--- src/rtl/mem_port_arbiter_pkg.sv ---
// Shared types and constants for the data-memory port arbiter.
package mem_port_arbiter_pkg;

  localparam int unsigned ARB_MODE_FIXED = 0;
  localparam int unsigned ARB_MODE_RR    = 1;
  localparam int unsigned MAX_MASTERS    = 8;
  localparam int unsigned MAX_RD_LAT     = 4;
  localparam int unsigned ID_W           = $clog2(MAX_MASTERS);

  // Read-response tag carried down the latency pipeline
  typedef struct packed {
    logic            valid;
    logic [ID_W-1:0] id;
  } rd_tag_t;

  function automatic logic [MAX_MASTERS-1:0] id_onehot(input logic [ID_W-1:0] id);
    return MAX_MASTERS'(1) << id;
  endfunction

endpackage

--- src/rtl/rr_arbiter.sv ---
// Rotating-priority picker: the request at i_ptr has top priority, then i_ptr+1, ... mod N.
module rr_arbiter #(
  parameter int unsigned N  = 2,
  parameter int unsigned PW = $clog2(N)
) (
  input  logic [N-1:0]  i_req,
  input  logic [PW-1:0] i_ptr,
  output logic [N-1:0]  o_gnt,
  output logic [PW-1:0] o_gnt_idx,
  output logic          o_gnt_valid
);

  logic [2*N-1:0] w_dbl;
  logic [N-1:0]   w_rot;

  // Doubling the vector lets a plain shift implement the modular rotation
  assign w_dbl = {i_req, i_req};
  assign w_rot = N'(w_dbl >> i_ptr);

  always_comb begin
    o_gnt_idx   = '0;
    o_gnt_valid = 1'b0;
    for (int unsigned k = 0; k < N; k++) begin
      if (!o_gnt_valid && w_rot[k]) begin
        o_gnt_valid = 1'b1;
        o_gnt_idx   = PW'((32'(i_ptr) + k) % N);
      end
    end
    o_gnt = o_gnt_valid ? (N'(1) << o_gnt_idx) : '0;
  end

endmodule

--- src/rtl/mem_port_arbiter.sv ---
// N-master to 1-slave data-memory port arbiter with in-order read-response routing.
module mem_port_arbiter
  import mem_port_arbiter_pkg::*;
#(
  parameter int unsigned N_MASTERS = 2,
  parameter int unsigned AW        = 32,
  parameter int unsigned DW        = 32,
  parameter int unsigned RD_LAT    = 1,
  parameter int unsigned ARB_MODE  = ARB_MODE_FIXED
) (
  input  logic                      clk_i,
  input  logic                      rst_i,
  input  logic [N_MASTERS-1:0]      m_req_i,
  input  logic [N_MASTERS-1:0]      m_we_i,
  input  logic [N_MASTERS*AW-1:0]   m_addr_bi,
  input  logic [N_MASTERS*DW-1:0]   m_wdata_bi,
  input  logic [N_MASTERS*DW/8-1:0] m_be_bi,
  output logic [N_MASTERS-1:0]      m_ack_o,
  output logic [N_MASTERS-1:0]      m_resp_o,
  output logic [DW-1:0]             m_rdata_bo,
  output logic                      s_req_o,
  output logic                      s_we_o,
  output logic [AW-1:0]             s_addr_bo,
  output logic [DW-1:0]             s_wdata_bo,
  output logic [DW/8-1:0]           s_be_bo,
  input  logic [DW-1:0]             s_rdata_bi
);

  localparam int unsigned BW = DW / 8;
  localparam int unsigned IW = $clog2(N_MASTERS);

  if (N_MASTERS < 2 || N_MASTERS > MAX_MASTERS || RD_LAT < 1 || RD_LAT > MAX_RD_LAT ||
      (DW % 8) != 0) begin : g_param_err
    $error("mem_port_arbiter: illegal parameter set");
  end

  logic                 r_rst_q;
  logic [IW-1:0]        r_rr_ptr;
  rd_tag_t              r_tag [RD_LAT];

  logic [IW-1:0]        w_arb_ptr;
  logic [N_MASTERS-1:0] w_arb_gnt;
  logic [IW-1:0]        w_arb_idx;
  logic                 w_arb_valid;
  logic                 w_en;
  logic                 w_gnt_valid;
  logic [N_MASTERS-1:0] w_gnt;
  rd_tag_t              w_new_tag;
  rd_tag_t              w_tail;

  // Fixed mode is the same picker with the top-priority slot pinned to master 0
  assign w_arb_ptr = (ARB_MODE == ARB_MODE_RR) ? r_rr_ptr : '0;

  rr_arbiter #(
    .N  (N_MASTERS),
    .PW (IW)
  ) u_rr_arbiter (
    .i_req       (m_req_i),
    .i_ptr       (w_arb_ptr),
    .o_gnt       (w_arb_gnt),
    .o_gnt_idx   (w_arb_idx),
    .o_gnt_valid (w_arb_valid)
  );

  // Issue is blocked during reset and the cycle right after it
  assign w_en        = !rst_i && !r_rst_q;
  assign w_gnt_valid = w_en && w_arb_valid;
  assign w_gnt       = w_en ? w_arb_gnt : '0;
  assign m_ack_o     = w_gnt;
  assign s_req_o     = w_gnt_valid;

  always_comb begin
    s_we_o     = 1'b0;
    s_addr_bo  = '0;
    s_wdata_bo = '0;
    s_be_bo    = '0;
    for (int unsigned i = 0; i < N_MASTERS; i++) begin
      if (w_gnt[i]) begin
        s_we_o     = m_we_i[i];
        s_addr_bo  = m_addr_bi[i*AW +: AW];
        s_wdata_bo = m_wdata_bi[i*DW +: DW];
        s_be_bo    = m_be_bi[i*BW +: BW];
      end
    end
  end

  assign w_new_tag.valid = w_gnt_valid && !s_we_o;
  assign w_new_tag.id    = ID_W'(w_arb_idx);
  assign w_tail          = r_tag[RD_LAT-1];

  assign m_resp_o   = (w_tail.valid && !rst_i) ? N_MASTERS'(id_onehot(w_tail.id)) : '0;
  assign m_rdata_bo = s_rdata_bi;

  always_ff @(posedge clk_i) begin
    r_rst_q <= rst_i;
    if (rst_i) begin
      r_rr_ptr <= '0;
    end else if (w_gnt_valid && ARB_MODE == ARB_MODE_RR) begin
      r_rr_ptr <= (32'(w_arb_idx) == N_MASTERS - 1) ? '0 : w_arb_idx + IW'(1);
    end
  end

  // Read tags travel RD_LAT stages so the tail lines up with slave data
  always_ff @(posedge clk_i) begin
    if (rst_i) begin
      for (int unsigned i = 0; i < RD_LAT; i++) r_tag[i] <= '0;
    end else begin
      r_tag[0] <= w_new_tag;
      for (int unsigned i = 1; i < RD_LAT; i++) r_tag[i] <= r_tag[i-1];
    end
  end

endmodule
--- config.mk ---
export PLATFORM = ihp-sg13g2
export DESIGN_NAME = mem_port_arbiter
export DESIGN_NICKNAME = d
export VERILOG_FILES = /design/src/rtl/mem_port_arbiter_pkg.sv /design/src/rtl/rr_arbiter.sv /design/src/rtl/mem_port_arbiter.sv
export SDC_FILE = /design/constraint.sdc
export NUM_CORES = 1
export LEC_CHECK = 0
export ABC_AREA = 1
export BUFFER_PORTS_ARGS = -buffer_cell sg13g2_buf_2
export CORE_ASPECT_RATIO = 0.8
export CORE_UTILIZATION = 29
export CTS_CLUSTER_SIZE = 7
export DETAILED_ROUTE_END_ITERATION = 16
export PLACE_DENSITY = 0.84
export SYNTH_ARGS = -nofsm -noshare
export SYNTH_HDL_FRONTEND = slang
export SYNTH_HIERARCHICAL = 1
export SYNTH_SLANG_ARGS = --single-unit
--- constraint.sdc ---
create_clock -name clk_i -period 1.1 [get_ports clk_i]
set_input_delay 0.165 -clock clk_i [delete_from_list [all_inputs] [get_ports clk_i]]
set_output_delay 0.165 -clock clk_i [all_outputs]
set_load 0.02 [all_outputs]
==> reports/results.ini <==
[sta]
fmax_ghz=0.858
postLayoutSetupSlackWorst_ns=-0.0659
grt_setup_unrepaired=true
finClkSkew_ns=0.000128
fin_crit_sh=1.06
slew_headroom=0.939
min_period_ns=1.17
holdWs_ns=0.210
drv_fanout=0
setup_violations=63
slew_viol_final=0
final_hold_viol_count=0
worst_pin_slew_ns=0.152

[logic_synthesis]
netlist_instances=279
ys_top_cells_by_area=o21ai_1, nand2_1, inv_1, buf_1, dfrbpq_1
synth_compound_area_frac=0.286
synth_top_cell_area_share=0.273
yosysTopAreaCell=o21ai_1
netlist_area_um2=2260
ys_ff_latch=3
ys_warn_count=4
synth_area_per_cell_um2=8.10
synthMuxAreaShare=0
ys_seq_area_frac=0.0651
synth.distinct_cells=18
synth_comb_area_leader=buffers and inverters
synthSimpleGateAreaFrac=0.270
synth_xor_area_frac=0

[floorplan]
dieHeight_um=114
die_area_um2=15200
num_rows=20
core-area_um2=7440
boundaryPins=280
start_util=0.304
die_x_um=134
tapCellCount=0

[final_layout]
drive_gt1_frac=0.577
fillerInstances=389
nets=672
areaGrowthSynthToFinish_pct=122
design_area_um2=5010
utilization=0.673
diodes=0
layout.area.seq_um2=149
multi_input_area_um2=1360

[clocking]
cts_buffer_depth=2
clk_latency_ns=0.15
cts.clk_slew.worst_paths_ns=0.03
cts_tree=built
cts_root_buf=buf_4
cts_buffers=3
htreeDepth=1
cts.sinks=3

[pwr]
p_switching_mw=0.280
p_comb_frac=0.654
p_int_mw=0.561
clkPwrFrac=0.161
switching_share=0.333
irDropWorstVdd_mv=3.52
total_power_mw=0.842
power.density_nw_per_um2=168
leakage_nw=210
p_seq_frac=0.185

[worst_setup_path]
start_kind=flip-flop
worstSetupEndpointType=output port
path_common_cell=buf_16
crit_arrival_ns=1.00
path_class=reg -> out
max_stage_delay_ns=0.19
crit_required_ns=0.94
cp_max_fo=8
cpMaxStageDelayCell=dfrbpq_2
crit_chain=nor2_2 -> nand3_1 -> buf_4 -> buf_16 -> buf_16 -> o21ai_1 -> buf_2

[routing]
routedWlPerCell_um=23.7
drt_first_pass_iters=4
drc=0
ant_nets=0
dr_total_vias=2269
viasPerCell=4.57
drtIter0Drc=92
drt_wl_total_um=11800

[global_routing]
overflow=0
track_usage=0.0957
grt_antenna_before_repair=0
grt_start_max_net_pins=9
grt_pass1_vias=2333
grt_pass1_wl_um=16300

[place]
gp_congestion=0.614
dpl-instance-area_um2=4230
numPortBuffers=215
hpwlAfterDp_um=9810

[outcome]
violations=negative setup slack
status=complete, but fails checks

[job]
cap_violations=0

[hold_path]
hold_class=in -> reg

-- metal layers --
layer / part of all wire / GRT usage / wire length (um)
Metal5: 0 / 0 / 0
Metal4: 0.031 / 0.00924 / 364
Metal3: 0.48 / 0.162 / 5670
Metal2: 0.49 / 0.220 / 5720
-- path summary, 6_finish.rpt --
| path | cells after the start | from | end | slack (ns) |
|---|---|---|---|---|
| worst max-delay path | 7 | r_rst_q | s_addr_bo[16] | -0.07 |
| worst min-delay path | 2 | rst_i | r_rst_q | 0.21 |
| worst max register to register | 8 | r_rst_q | r_tag[0][1] | 0.16 |
| worst min register to register | 4 | r_rst_q | r_tag[0][1] | 0.50 |
-- worst max-delay path: cells and delay by family, from the launching register on --
family | cells | cell delay (ns)
buf+inv | 4 | 0.42
flops | 1 | 0.19
simple gates | 2 | 0.13
compound gates | 1 | 0.10
-- metrics by stage --
step | setup slack (ns) | cells | setup TNS, ns
after CTS | -0.0467 | 496 | -1.57
after global placement | -0.0870 | 486 | -4.00
after floorplan | 0.0825 | 282 | 0
after global routing | -0.141 | 497 | -6.52
final | -0.0659 | 497 | -1.97
after detailed placement | -0.122 | 486 | -5.63
-- final cells by class --
| class | count | share of cell area |
|---|---|---|
| timing repair buffer | 260 | 0.596 |
| clock inverter | 1 | 0.00109 |
| inverter | 74 | 0.0848 |
| multi-input combinational | 151 | 0.273 |
| sequential | 3 | 0.0297 |
| clock buffer | 3 | 0.00870 |
| tie | 5 | 0.00725 |
-- layout by cell type (no fill, tap or decap) --
cell and n:
nand2_2 28, buf_16 9, nand2_1 43, nor2_2 1, dfrbpq_2 1, dfrbpq_1 2
o21ai_1 68, nor2b_1 2, buf_2 214, inv_8 1, nand3_1 1, nor3_2 1
and2_1 2, nand4_1 1, tiehi 3, inv_4 1, buf_1 13, tielo 2
a21oi_2 2, inv_2 2, nor3_1 2, buf_4 6, buf_8 21, inv_1 71
-- synthesized netlist by cell type --
library cell and number:
a21oi_2 2, and2_1 2, buf_1 34, buf_2 12, buf_8 3, dfrbpq_1 3
inv_1 71, inv_2 1, inv_4 2, nand2_1 71, nand3_1 1, nand4_1 1
nor2_2 1, nor2b_1 2, nor3_1 3, o21ai_1 68, tiehi 1, tielo 1
-- cells by family (layout without fill, tap and decap cells) --
group / Yosys count / in the layout
buf+inv: 123 / 338
simple gates: 81 / 81
compound gates: 70 / 70
flops: 3 / 3
other cells: 2 / 5
-- registers in the layout (all words and copies together), names as in the netlist --
| signal | flops |
|---|---|
| r_tag | 2 |
| r_rst_q | 1 |
-- power groups by stage --
stage | registers [mW] | clock network, mW | logic (mW)
finish | 0.155 | 0.136 | 0.551
global route | 0.156 | 0.145 | 0.587
CTS | 0.155 | 0.138 | 0.532
detailed placement | 0.155 | 0 | 0.453
global placement | 0.155 | 0 | 0.443
floorplan | 0.155 | 0 | 0.230
-- repair_timing --
item	4_1_cts	5_1_grt
setup endpoints to repair	69	69
pin swaps	7	7
setup buffers	6	1
gates resized for setup	68	10
hold buffers	0	0
(Power assumes the default switching activity.)
